$ cat config.mk
export PLATFORM = asap7
export DESIGN_NAME = mitchell_antilog
export DESIGN_NICKNAME = d
export VERILOG_FILES = /design/src/rtl/mitchell_pkg.sv /design/src/rtl/antilog_shifter.sv /design/src/rtl/mitchell_antilog.sv
export SDC_FILE = /design/constraint.sdc
export NUM_CORES = 1
export LEC_CHECK = 0
export ABC_AREA = 1
export BUFFER_PORTS_ARGS = -buffer_cell BUFx2_ASAP7_75t_R
export CAP_MARGIN = 10
export CORE_UTILIZATION = 30
export CORNER = BC
export DETAILED_ROUTE_END_ITERATION = 8
export MAX_ROUTING_LAYER = M5
export PLACE_DENSITY = 0.48
export SLEW_MARGIN = 10
export SYNTH_ARGS = -nofsm -noshare
export SYNTH_HDL_FRONTEND = slang
export SYNTH_SLANG_ARGS = --single-unit
$ cat constraint.sdc
# times in ps, capacitances in fF
create_clock -name clk -period 150 [get_ports clk]
set_input_delay 22.5 -clock clk [delete_from_list [all_inputs] [get_ports clk]]
set_output_delay 22.5 -clock clk [all_outputs]
set_load 1 [all_outputs]
$ cat src/rtl/mitchell_pkg.sv
// mitchell_pkg: shared widths, log-word type and reference antilog function
package mitchell_pkg;
  localparam int KW = 4;
  localparam int FW = 8;
  localparam int PW = 16;
  typedef struct packed {
    logic          zero;
    logic [KW-1:0] k;
    logic [FW-1:0] f;
  } log_word_t;
  function automatic logic [PW-1:0] antilog_ref(input logic [KW-1:0] k, input logic [FW-1:0] f, input logic zero);
    logic [FW+PW-1:0] m;
    m = (FW+PW)'({1'b1, f}) << k;
    return zero ? '0 : PW'(m >> FW);
  endfunction
endpackage

$ cat src/rtl/antilog_shifter.sv
// antilog_shifter: combinational log-depth barrel shift of {1,f} by k, keeping the integer part
module antilog_shifter #(
  parameter int KW = 4,
  parameter int FW = 8,
  parameter int PW = 16
) (
  input  logic [KW-1:0] k,
  input  logic [FW-1:0] f,
  input  logic          zero,
  output logic [PW-1:0] p
);
  import mitchell_pkg::*;
  localparam int SW = FW + PW;
  logic [KW:0][SW-1:0] s;
  assign s[0] = SW'({1'b1, f});
  for (genvar i = 0; i < KW; i++) begin : g_lvl
    assign s[i+1] = k[i] ? s[i] << (1 << i) : s[i];
  end
  assign p = zero ? '0 : PW'(s[KW] >> FW);
endmodule

$ cat src/rtl/mitchell_antilog.sv
// mitchell_antilog: 2-stage valid/ready pipeline decoding (k, f) to a linear product
module mitchell_antilog #(
  parameter int KW = mitchell_pkg::KW,
  parameter int FW = mitchell_pkg::FW,
  parameter int PW = mitchell_pkg::PW
) (
  input  logic          clk,
  input  logic          rst,
  input  logic          in_valid,
  output logic          in_ready,
  input  logic [KW-1:0] in_k,
  input  logic [FW-1:0] in_f,
  input  logic          in_zero,
  output logic          out_valid,
  input  logic          out_ready,
  output logic [PW-1:0] out_p
);
  import mitchell_pkg::*;
  if (PW != (1 << KW)) begin : g_bad_pw
    $error("mitchell_antilog: PW must equal 2**KW");
  end
  logic          s1_valid;
  logic [KW-1:0] s1_k;
  logic [FW-1:0] s1_f;
  logic          s1_zero;
  logic [PW-1:0] p_next;
  logic          s1_load;
  logic          s2_load;
  assign s2_load  = s1_valid && (!out_valid || out_ready);
  assign in_ready = !rst && (!s1_valid || s2_load);
  assign s1_load  = in_valid && in_ready;
  antilog_shifter #(.KW(KW), .FW(FW), .PW(PW)) u_shift (
    .k    (s1_k),
    .f    (s1_f),
    .zero (s1_zero),
    .p    (p_next)
  );
  // Stage registers and valid tracking; S2 holds its word while downstream stalls
  always_ff @(posedge clk) begin
    if (rst) begin
      s1_valid  <= 1'b0;
      s1_k      <= '0;
      s1_f      <= '0;
      s1_zero   <= 1'b0;
      out_valid <= 1'b0;
      out_p     <= '0;
    end else begin
      if (s1_load) begin
        s1_k    <= in_k;
        s1_f    <= in_f;
        s1_zero <= in_zero;
      end
      if (s2_load) out_p <= p_next;
      s1_valid  <= s1_load || (s1_valid && !s2_load);
      out_valid <= s2_load || (out_valid && !out_ready);
    end
  end
  if (KW == mitchell_pkg::KW && FW == mitchell_pkg::FW && PW == mitchell_pkg::PW) begin : g_chk
    // Shifter result must agree with the reference decode whenever it is captured
    always_ff @(posedge clk) begin
      if (!rst && s2_load) assert (p_next == antilog_ref(s1_k, s1_f, s1_zero));
    end
  end
endmodule

### Word level (Yosys, flattened, before mapping)

Index checks and enable logic that the tools add are counted.

| storage, ports and cells | value |
|---|---|
| register bits | 31 |
| input port bits | 17 |
| word-level logic and storage cells | 25 |

| operators by class | value |
|---|---|
| multiplexer cells | 5 |
| reduce and logical (&&, ||, !) cells | 14 |

Operator list:

| operator | number |
|---|---|
| $mux W24 | 3 |
| $mux W16 | 1 |
| $mux W10 | 1 |
| $logic_and A1 B1 Y1 | 5 |
| $logic_not A1 Y1 | 5 |
| $logic_or A1 B1 Y1 | 4 |

### Depth between registers and ports, before layout

Gate-level depths: netlist (run 1).

| depth | value |
|---|---|
| depth after elaboration | 7 |
| depth in mapped cells | 7 |
| depth with buffers taken out | 7 |

### By module

Synthesis (run 1) repeated with hierarchy kept, for this count alone.

| second synthesis, totals | value |
|---|---|
| cells, all modules | 295 |
| area, all modules | 34.598 um^2 |

Modules (own cells, without submodules):

| module | instances | cells an instance | area each (um^2) | sequential area each (um^2) |
|---|---|---|---|---|
| mitchell_antilog | 1 | 184 | 23.532 | 9.040 |
| antilog_shifter | 1 | 111 | 11.066 | 0.000 |

### Worst setup path after synthesis (run 1)

No wires, ideal clock.

| timing | value |
|---|---|
| path type | flip-flop to flip-flop |
| start point | register s1_valid |
| end point | register out_p[14] |
| arrival | 150.2 ps |
| required time | 134.9 ps |
| slack | -15.2 ps |
| stages on the path, launching flop included | 7 |
| path through | DFFHQNx1 INVx2 OAI21x1 NOR2x2 AND2x4 AND3x1 OA21x2 |

| between the ends | value |
|---|---|
| word-level cells in the longest chain between the ends | 1 |

RTL lines:

| item | line | RTL |
|---|---|---|
| start, declared | mitchell_antilog.sv:22 | `logic s1_valid;` |
| start signal, assigned | mitchell_antilog.sv:54 | `s1_valid <= s1_load \|\| (s1_valid && !s2_load);` |
| $logic_and A1 B1 Y1 | mitchell_antilog.sv:29 | `assign s2_load = s1_valid && (!out_valid \|\| out_ready);` |
| end signal, assigned | mitchell_antilog.sv:53 | `if (s2_load) out_p <= p_next;` |
| end, declared | mitchell_antilog.sv:16 | `output logic [PW-1:0] out_p` |

Every way passes these cells.
A chain may end at the register's enable or synchronous reset.

### Final worst setup path (run 1)

| timing | value |
|---|---|
| start point | register out_valid |
| end point | output port in_ready |

| between the ends | value |
|---|---|
| word-level cells in the longest chain between the ends | 5 |

RTL lines:

| item | line | RTL |
|---|---|---|
| start, declared | mitchell_antilog.sv:14 | `output logic out_valid,` |
| start signal, assigned | mitchell_antilog.sv:55 | `out_valid <= s2_load \|\| (out_valid && !out_ready);` |
| $logic_not A1 Y1 | mitchell_antilog.sv:29 |  |
| $logic_or A1 B1 Y1 | mitchell_antilog.sv:29 |  |
| $logic_and A1 B1 Y1 | mitchell_antilog.sv:29 |  |
| $logic_or A1 B1 Y1 | mitchell_antilog.sv:30 | `assign in_ready = !rst && (!s1_valid \|\| s2_load);` |
| $logic_and A1 B1 Y1 | mitchell_antilog.sv:30 |  |
| end, declared | mitchell_antilog.sv:10 | `output logic in_ready,` |

Every way passes these cells.

==> impl_metrics.tcl, run 1 <==
set metrics [dict create \
    dpl-instance-area_um2 33.5 \
    cts.htree.levels 2 \
    yosysMostFrequentCell "NAND2x1" \
    maxCapViolations 0 \
    clk_pin_slew_ps 22 \
    place_hpwl_um 445 \
    syn-num-nets 254 \
    n_fill_cell 494 \
    wl_per_cell_um 1.51 \
    diodes 0 \
    crit_slowest_cell "DFFHQNx1" \
    dp_slack_ps -8.70 \
    max_stage_delay_ps 42 \
    die_area_um2 133 \
    io_pins 35 \
    cts_sinks 31 \
    syn2layout_area_growth_pct 34.6 \
    end_kind "output pin" \
    worstReg2RegEnd "out_p[0]" \
    synthFlopType "DFFHQNx1" \
    grt_overflow 0 \
    start_util_pct 31.3 \
    yosysSeqAreaShare_pct 33.3 \
    crit_arrival_ps 143 \
    synth_cell_types 19 \
    clockRootBuffer "BUFx2" \
    r2r_slack_ps -13 \
    power_uw 710 \
    leakage_uw 0.0239 \
    syn_area_um2 27.2 \
    grt_pass1_wl_um 965 \
    cp_cell_sequence "NOR2x1, AND2x4, NOR2x2, BUFx3, BUFx3" \
    syn_inst 237 \
    clk_latency_ps 37 \
    r2r_start "s1_k[0]" \
    fin_tns_setup_ps -198 \
    rows 34 \
    avgSynthCellArea_um2 0.115 \
    crit_family "flip-flops" \
    routed_wl_um 570 \
    hold_end "s1_valid" \
    crit_top_cell "BUFx3" \
    drtIter0Drc 24 \
    route.vias.total 2078 \
    yosysTopAreaCell "DFFHQNx1" \
    fin_area_um2 36.6 \
    status "complete, but fails checks" \
    grt_pass1_vias 2031 \
    gp_congestion 0.569 \
    io_buffers 34 \
    slew_headroom_pct 78.3 \
    period_needed_ps 165 \
    power_density_nw_per_um2 19400 \
    cp_max_fo 2 \
    drv_slew 0 \
    layout.nets 326 \
    crit_type "reg2out" \
    fin_skew_ps 2.67 \
    hold_class "in2reg" \
    firstDrtPassIters 2 \
    ff2ff_path_depth 8 \
    grt.total_usage_pct 7.30 \
    setup_ws_ps -15.0 \
    grt_max_degree 17 \
    cts_buffers 5 \
    cts_tree "done" \
    multi_input_area_um2 16.5 \
    synthTopCellsByArea "DFFHQNx1 (33%), AOI21x1 (14%), NAND2x1 (13%)" \
    hold_viol_final 0 \
    violations "negative setup slack" \
    route.antenna.remaining_nets 0 \
    die_h_um 11.5 \
    worstMarginPinSlew_ps 69.5 \
    seq_area_um2 9.05 \
    min_path_cells 2 \
    setup_viol 28 \
    drive_gt1_share_pct 38.5 \
    fmax_mhz 6060 \
    async_flop_share_pct 0 \
    holdWs_ps 4.76 \
    start_kind "flop" \
    ir_worst_vdd_v 0.00377 \
    fin_crit_sh_pct 110 \
    synth_common_cells "NAND2x1 (41), INVx1 (35), AOI21x1 (33), DFFHQNx1 (31), OAI21x1 (19)" \
    ys_ff_latch 31 \
    ys_warn_count 1 \
    viasPerCell 5.51 \
    worstHoldStart "in_valid" \
    worst-path-buf-inv 2 \
    worstPathRequired_ps 128 \
    yosys.area.top_type_share_pct 33.3 \
    rsz0062_at_grt "yes" \
    die_width_um 11.5 \
    drc 0 \
    coreArea_um2 86.8 \
    cts_max_path_buffers 2 \
]
==> through the flow <==
step	util (%)	cells
final	42.2	377
after global placement	38.7	349
after detailed placement	38.7	349
after CTS	42.1	377
after global routing	42.2	377
after floorplan	-	237
==> power breakdown <==
group	internal (uW)	total (uW)	switching, uW
combinational	88.9	207	118
clock	61.9	168	106
sequential	327	335	8.21
==> layer usage <==
layer / routed length [um] / vias up / global-route usage [%]
M7: 0 / - / -
M1: - / 902 / -
M4: 26 / 22 / 1.67
M6: 0 / 0 / -
M3: 278 / 60 / 11.1
M5: 17 / 0 / 1.61
M2: 248 / 1094 / 12.9
==> flip-flops by register name, summed over array words and instances, names as in the netlist <==
register	count
out_p	16
s1_f	8
s1_valid	1
out_valid	1
s1_zero	1
s1_k	4
==> cells by family after synthesis <==
family,synth area share [%]
buf+inv,9.55
compound gates,30.5
flops,33.3
simple gates,26.7
==> cell type report <==
cell class / instances / area share, %
multi-input cells: 157 / 45.1
flip-flops and latches: 31 / 24.8
repair buffers: 74 / 17.9
well taps: 68 / 5.42
inverters: 39 / 5.18
clock buffers: 7 / 1.40
repair inverters: 1 / 0.159
==> placed cells by master (no fill, tap or decap), drive strengths merged, types with 6 or more instances in the layout <==
| cell type | count |
|---|---|
| NAND2 | 43 |
| OA21 | 6 |
| AO21 | 17 |
| AND3 | 18 |
| INV | 40 |
| OAI21 | 19 |
| BUF | 81 |
| AND2 | 7 |
| DFFHQN | 31 |
| AOI21 | 33 |
| NOR2 | 12 |
==> how the worst max path moves through the flow <==
| stage | slack (ps) | startpoint | cells past startpoint | to |
|---|---|---|---|---|
| 5_1_grt | -23 | out_valid | 5 | in_ready |
| 2_1_floorplan | -13 | s1_k[3] | 5 | out_p[14] |
| 4_1_cts | -19 | out_valid | 5 | in_ready |
| 3_3_place_gp | -8 | out_valid | 6 | s1_f[4] |
| 6_report | -15 | out_valid | 5 | in_ready |
| 3_5_place_dp | -9 | s1_k[0] | 7 | out_p[2] |
==> timing repair <==
item / in CTS / in global routing
gates cloned: 3 / 0
setup buffers: 5 / 0
resized for setup: 19 / 1
endpoints found under the hold margin: 13 / 0
pin swaps: 49 / 14
setup endpoints to repair: 28 / 29
hold buffers: 13 / 0
Power figures use the tool's default switching activity.
==> run 2, diff against run 1 <==
--- a/config.mk
+++ b/config.mk
@@ -17,3 +17,4 @@
 export SYNTH_ARGS = -nofsm -noshare
 export SYNTH_HDL_FRONTEND = slang
 export SYNTH_SLANG_ARGS = --single-unit
+export TNS_END_PERCENT = 10
==> run 2 against run 1 <==
The flow still finishes with violations (negative setup slack). Maximum frequency fell by 3.0%. Core utilization is 1.1 points lower. Clock power rose by 18%. Critical path depth is the same. Global-route usage decreased by 0.41 points. Non-clock buffer count fell by 4. Sequential cell count unchanged. Total power grew 2.1%. Clock skew grew 0.26 ps. Largest power group unchanged. Highest routed layer unchanged.
==> impl_metrics.tcl, run 2 (same netlist as run 1, synthesis figures left out) <==
set metrics [dict create \
    status "complete, but fails checks" \
    violations "negative setup slack" \
    p_sw_share_pct 32.1 \
    slew_headroom_pct 75.0 \
    routed_wl_um 551 \
    hold_viol_final 0 \
    seq_area_um2 9.05 \
    p_int_uw 492 \
    wl_m4_um 29 \
    power_density_nw_per_um2 20400 \
    crit_arrival_ps 148 \
    firstDrtPassIters 2 \
    power_uw 725 \
    postLayoutCoreUtil_pct 41.0 \
    fin_crit_sh_pct 113 \
    hold_class "in2reg" \
    top_register "out_p" \
    route.antenna.remaining_nets 0 \
    gp_congestion 0.594 \
    clk_pin_slew_ps 23 \
    final_cells 373 \
    die_h_um 11.5 \
    drive_gt1_share_pct 35.4 \
    clk_latency_ps 38 \
    end_kind "output pin" \
    layout_common_cells "BUFx2 (53), NAND2x1 (36), INVx1 (34)" \
    place_hpwl_um 433 \
    cts_max_path_buffers 2 \
    grt_pass1_vias 1977 \
    grt_pass1_wl_um 912 \
    setup_viol 24 \
    rsz0062_at_grt "yes" \
    start_kind "flop" \
    final_common_cell "BUFx2" \
    multi_input_area_um2 16.0 \
    io_buffers 34 \
    syn2layout_area_growth_pct 31.1 \
    wl_m2_um 252 \
    grt_overflow 0 \
    n_fill_cell 490 \
    grt.total_usage_pct 6.89 \
    die_area_um2 133 \
    drv_slew 0 \
    maxCapViolations 0 \
    largestRegisters "out_p x16, s1_f x8, s1_k x4" \
    dp_cells 348 \
    worstPathRequired_ps 128 \
    viasPerCell 5.40 \
    m3WireLength_um 254 \
    cts.htree.levels 2 \
    wl_per_cell_um 1.48 \
    drc 0 \
    p_seq_share_pct 46.2 \
    route.vias.total 2014 \
    fin_skew_ps 2.93 \
    coreArea_um2 86.8 \
    clockRootBuffer "BUFx2" \
    largest_reg_flops 16 \
    drtIter0Drc 28 \
    cts_sinks 31 \
    fmax_mhz 5880 \
    pwr-share-clk_pct 27.4 \
    cp_max_fo 2 \
    cts_buffers 5 \
    io_pins 35 \
    diodes 0 \
    fin_area_um2 35.6 \
    ir_worst_vdd_v 0.00467 \
    power_frac_comb_pct 26.4 \
    period_needed_ps 170 \
    worstMarginPinSlew_ps 80.1 \
    start_util_pct 31.3 \
    setup_ws_ps -20.1 \
    cts_tree "done" \
    die_width_um 11.5 \
    dpl-instance-area_um2 33.0 \
    power.switching_uw 233 \
    leakage_uw 0.0228 \
    layout.nets 321 \
    rows 34 \
    crit_type "reg2out" \
    grt_max_degree 17 \
]
run 2: final cells by class:
class,count,share of cell area [%]
multi-input combinational,156,45.0
timing repair inverter,1,0.164
inverter,39,5.08
tap,68,5.57
clock buffer,8,1.88
sequential,31,25.4
timing repair buffer,70,16.9
run 2: path summary, 6_finish.rpt:
kind,from,end,slack [ps],cells past startpoint
worst max-delay path,out_valid,in_ready,-20,5
worst min-delay path,in_f[5],s1_f[5],7,3
worst max register to register,s1_k[0],out_p[13],-7,6
worst min register to register,out_p[5],out_p[5],49,3
run 2: worst max-delay path: stages, from the launching register on:
cell and delay [ps]:
DFFHQNx1 43, NOR2x1 15, AND2x4 17, NOR2x2 9
BUFx3 13, BUFx3 11
run 2: power by group through the flow:
stage / registers [uW] / logic, uW / clock network [uW]
after floorplan: 344 / 132 / 0
after CTS: 335 / 189 / 204
after detailed placement: 347 / 175 / 0
final: 335 / 191 / 199
after global routing: 336 / 200 / 214
after global placement: 346 / 176 / 0
run 2: repair_timing:
item                                   in CTS  in global routing
resized for setup                           8                  9
hold buffers                               14                  0
gates cloned                                2                  0
setup buffers                               1                  0
pin swaps                                  15                  7
setup endpoints to repair                  26                 29
endpoints found under the hold margin      14                  0
run 2: per-layer routing:
| layer | vias up | part of all wire [%] | global-route usage [%] |
|---|---|---|---|
| M1 | 892 | - | - |
| M2 | 1036 | 46 | 12.7 |
| M3 | 70 | 46 | 9.87 |
| M4 | 16 | 5.3 | 1.85 |
| M5 | 0 | 2.7 | 1.45 |
| M6 | 0 | 0 | - |
| M7 | - | 0 | - |
run 2: stage by stage:
step	hold slack, ps	TNS (ps)	setup slack, ps
after floorplan	26.1	-264	-13.0
after global placement	37.9	-112	-8.24
after detailed placement	38.0	-136	-9.82
after CTS	6.17	-122	-22.5
after global routing	4.79	-240	-27.1
final	6.99	-88.0	-20.1
==> run 3, diff against run 2 <==
--- a/config.mk
+++ b/config.mk
@@ -12,9 +12,11 @@
 export CORNER = BC
 export DETAILED_ROUTE_END_ITERATION = 8
 export MAX_ROUTING_LAYER = M5
-export PLACE_DENSITY = 0.48
+export PLACE_DENSITY = 0.47
 export SLEW_MARGIN = 10
 export SYNTH_ARGS = -nofsm -noshare
 export SYNTH_HDL_FRONTEND = slang
+export SYNTH_HIERARCHICAL = 1
+export SYNTH_MINIMUM_KEEP_SIZE = 0
 export SYNTH_SLANG_ARGS = --single-unit
 export TNS_END_PERCENT = 10
==> run 3 against run 2 <==
The flow still finishes with violations (negative setup slack). Core utilization decreased by 2.5 points. Non-clock buffer count is 16 higher. Synthesized cell count up 24%. Wire length is 8.0% higher. Die area is 22% higher. Sequential cell count did not move. Sequential share of layout area fell by 4.6 points. First-iteration DRC count rose to 2.8 times the previous value. Area after synthesis grew 27%. Combinational power grew 57%. Worst setup slack better by 6.6 ps. Maximum frequency rose by 4.0%.
==> impl_metrics.tcl, run 3 <==
set metrics [dict create \
    diodes 0 \
    cts_max_path_buffers 2 \
    setup_ws_ps -13.5 \
    route.antenna.remaining_nets 0 \
    wl_m2_um 271 \
    async_flop_share_pct 0 \
    fin_skew_ps 2.19 \
    top_register "out_p" \
    max_stage_delay_ps 44 \
    layout_common_cells "INVx1 (52), OAI21x1 (50), BUFx2 (48)" \
    drive_gt1_share_pct 35.2 \
    crit_arrival_ps 195 \
    grt_max_degree 18 \
    gp_congestion 0.593 \
    worstPathRequired_ps 182 \
    syn2layout_area_growth_pct 25.5 \
    maxCapViolations 0 \
    layout.nets 388 \
    fmax_mhz 6120 \
    worstReg2RegEnd "out_p[4]" \
    hold_viol_final 0 \
    crit_top_cell "INVx2" \
    holdWs_ps 2.49 \
    die_area_um2 162 \
    die_width_um 12.7 \
    drc 0 \
    cts_sinks 31 \
    wl_per_cell_um 1.32 \
    largestRegisters "out_p x16, s1_f x8, s1_k x4" \
    dpl-instance-area_um2 40.9 \
    io_buffers 34 \
    yosys.area.top_type_share_pct 26.1 \
    m3WireLength_um 283 \
    setup_viol 16 \
    viasPerCell 5.34 \
    cp_max_fo 8 \
    synth_common_cells "INVx1 (55), OAI21x1 (50), NOR2x1 (37), AOI21x1 (32), DFFHQNx1 (31)" \
    die_h_um 12.7 \
    syn-num-nets 312 \
    syn_area_um2 34.6 \
    clk_latency_ps 41 \
    crit_type "reg2reg" \
    avgSynthCellArea_um2 0.117 \
    ff2ff_path_depth 8 \
    period_needed_ps 163 \
    cts_buffers 5 \
    synth_cell_types 25 \
    yosysMostFrequentCell "INVx1" \
    hold_end "out_valid" \
    largest_reg_flops 16 \
    firstDrtPassIters 2 \
    r2r_start "s1_k[1]" \
    cp-startpoint "s1_k[1]" \
    fin_area_um2 43.4 \
    fin_tns_setup_ps -117 \
    final_common_cell "INVx1" \
    synthFlopType "DFFHQNx1" \
    grt_pass1_vias 2319 \
    coreArea_um2 113 \
    worst-path-buf-inv 3 \
    start_util_pct 30.7 \
    rows 39 \
    drtIter0Drc 77 \
    leakage_uw 0.0275 \
    grt.total_usage_pct 6.22 \
    dp_slack_ps -14.0 \
    yosysSeqAreaShare_pct 26.1 \
    crit_family "compound AO/OA/AOI/OAI gates" \
    end_kind "flop" \
    power_density_nw_per_um2 20300 \
    ir_worst_vdd_v 0.00615 \
    route.vias.total 2402 \
    fin_crit_sh_pct 109 \
    worstMarginPinSlew_ps 51.2 \
    worstHoldStart "rst" \
    clockRootBuffer "BUFx4" \
    syn_inst 295 \
    crit_slowest_cell "DFFHQNx1" \
    io_pins 35 \
    drv_slew 0 \
    clk_pin_slew_ps 16 \
    routed_wl_um 595 \
    cts_tree "done" \
    rsz0062_at_grt "yes" \
    wl_m4_um 30 \
    r2r_slack_ps -13 \
    yosysTopAreaCell "DFFHQNx1" \
    ys_ff_latch 31 \
    slew_headroom_pct 84.0 \
    grt_pass1_wl_mm 1.03 \
    start_kind "flop" \
    cp_cell_sequence "INVx2, BUFx6f, AO21x1, AO21x2, AND2x4, NOR2x2, INVx2, AOI21x1" \
    grt_overflow 0 \
    hold_class "in2reg" \
    synthTopCellsByArea "DFFHQNx1 (26%), OAI21x1 (17%), AOI21x1 (11%)" \
    status "complete, but fails checks" \
    cts.htree.levels 2 \
    place_hpwl_um 480 \
    min_path_cells 3 \
    violations "negative setup slack" \
    ys_warn_count 33 \
]
[run 3: cell types whose count changed after synthesis, sizes merged, moves of 4 or more]
| cell | delta |
|---|---|
| OA21 | -5 |
| AO21 | -8 |
| NOR2 | +26 |
| AND3 | -14 |
| BUF | +6 |
| INV | +23 |
| NAND3 | +13 |
| OAI21 | +31 |
| NAND2 | -17 |
| AND2 | +4 |
[run 3: layout make-up]
class,count,area [um2]
tap,78,2.27
fill,560,69.2
clock buffer,8,0.816
sequential,31,9.04
multi-input combinational,185,20.8
inverter,62,2.96
timing repair buffer,86,7.54
[run 3: metrics by stage]
| stage | total power (uW) | instances | util, % |
|---|---|---|---|
| floorplan | 582 | 295 | - |
| global placement | 644 | 423 | 36.3 |
| detailed placement | 644 | 423 | 36.3 |
| CTS | 886 | 449 | 38.3 |
| global route | 912 | 450 | 38.6 |
| finish | 880 | 450 | 38.6 |
[run 3: worst max-delay path by stage]
| stage | end | slack [ps] | cells past startpoint |
|---|---|---|---|
| after global routing | out_p[4] | -18 | 9 |
| final | out_p[4] | -13 | 8 |
| after global placement | out_p[1] | -13 | 9 |
| after CTS | out_p[4] | -12 | 9 |
| after floorplan | out_p[4] | -11 | 9 |
| after detailed placement | out_p[4] | -14 | 9 |
[run 3: what timing repair did]
item / 4_1_cts / 5_1_grt
hold buffers: 13 / 0
endpoints found under the setup margin: 16 / 26
endpoints found under the hold margin: 13 / 0
gates resized for setup: 5 / 5
gates cloned: 1 / 0
setup buffers: 4 / 1
pin swaps: 7 / 3
[run 3: cells by family after synthesis]
logic type | synth area share (%)
AND/OR/NAND/NOR | 29.5
buffers and inverters | 14.0
AO/OA/AOI/OAI | 30.3
flip-flops | 26.1
[run 3: where the power goes]
part           total [uW]  leakage [uW]  internal [uW]  switching, uW
registers             349       0.00502            339           10.1
logic                 299        0.0219            125            174
clock network         233      0.000598            120            112
total                 880        0.0275            584            296
[run 3: worst register-to-register path: stages (launching register included)]
cell and delay [ps]:
DFFHQNx1 44, INVx2 14, BUFx6f 18, AO21x1 22
AO21x2 22, AND2x4 16, NOR2x2 7, INVx2 5
AOI21x1 7
[run 3: routing by layer]
layer  up-vias  global-route usage, %  share of wire, %
M7           -                      -                 0
M6           0                      -                 0
M5           0                  0.908               1.8
M4          18                   1.73               5.0
M3          65                   9.34                48
M2        1251                   11.3                46
M1        1068                      -                 -
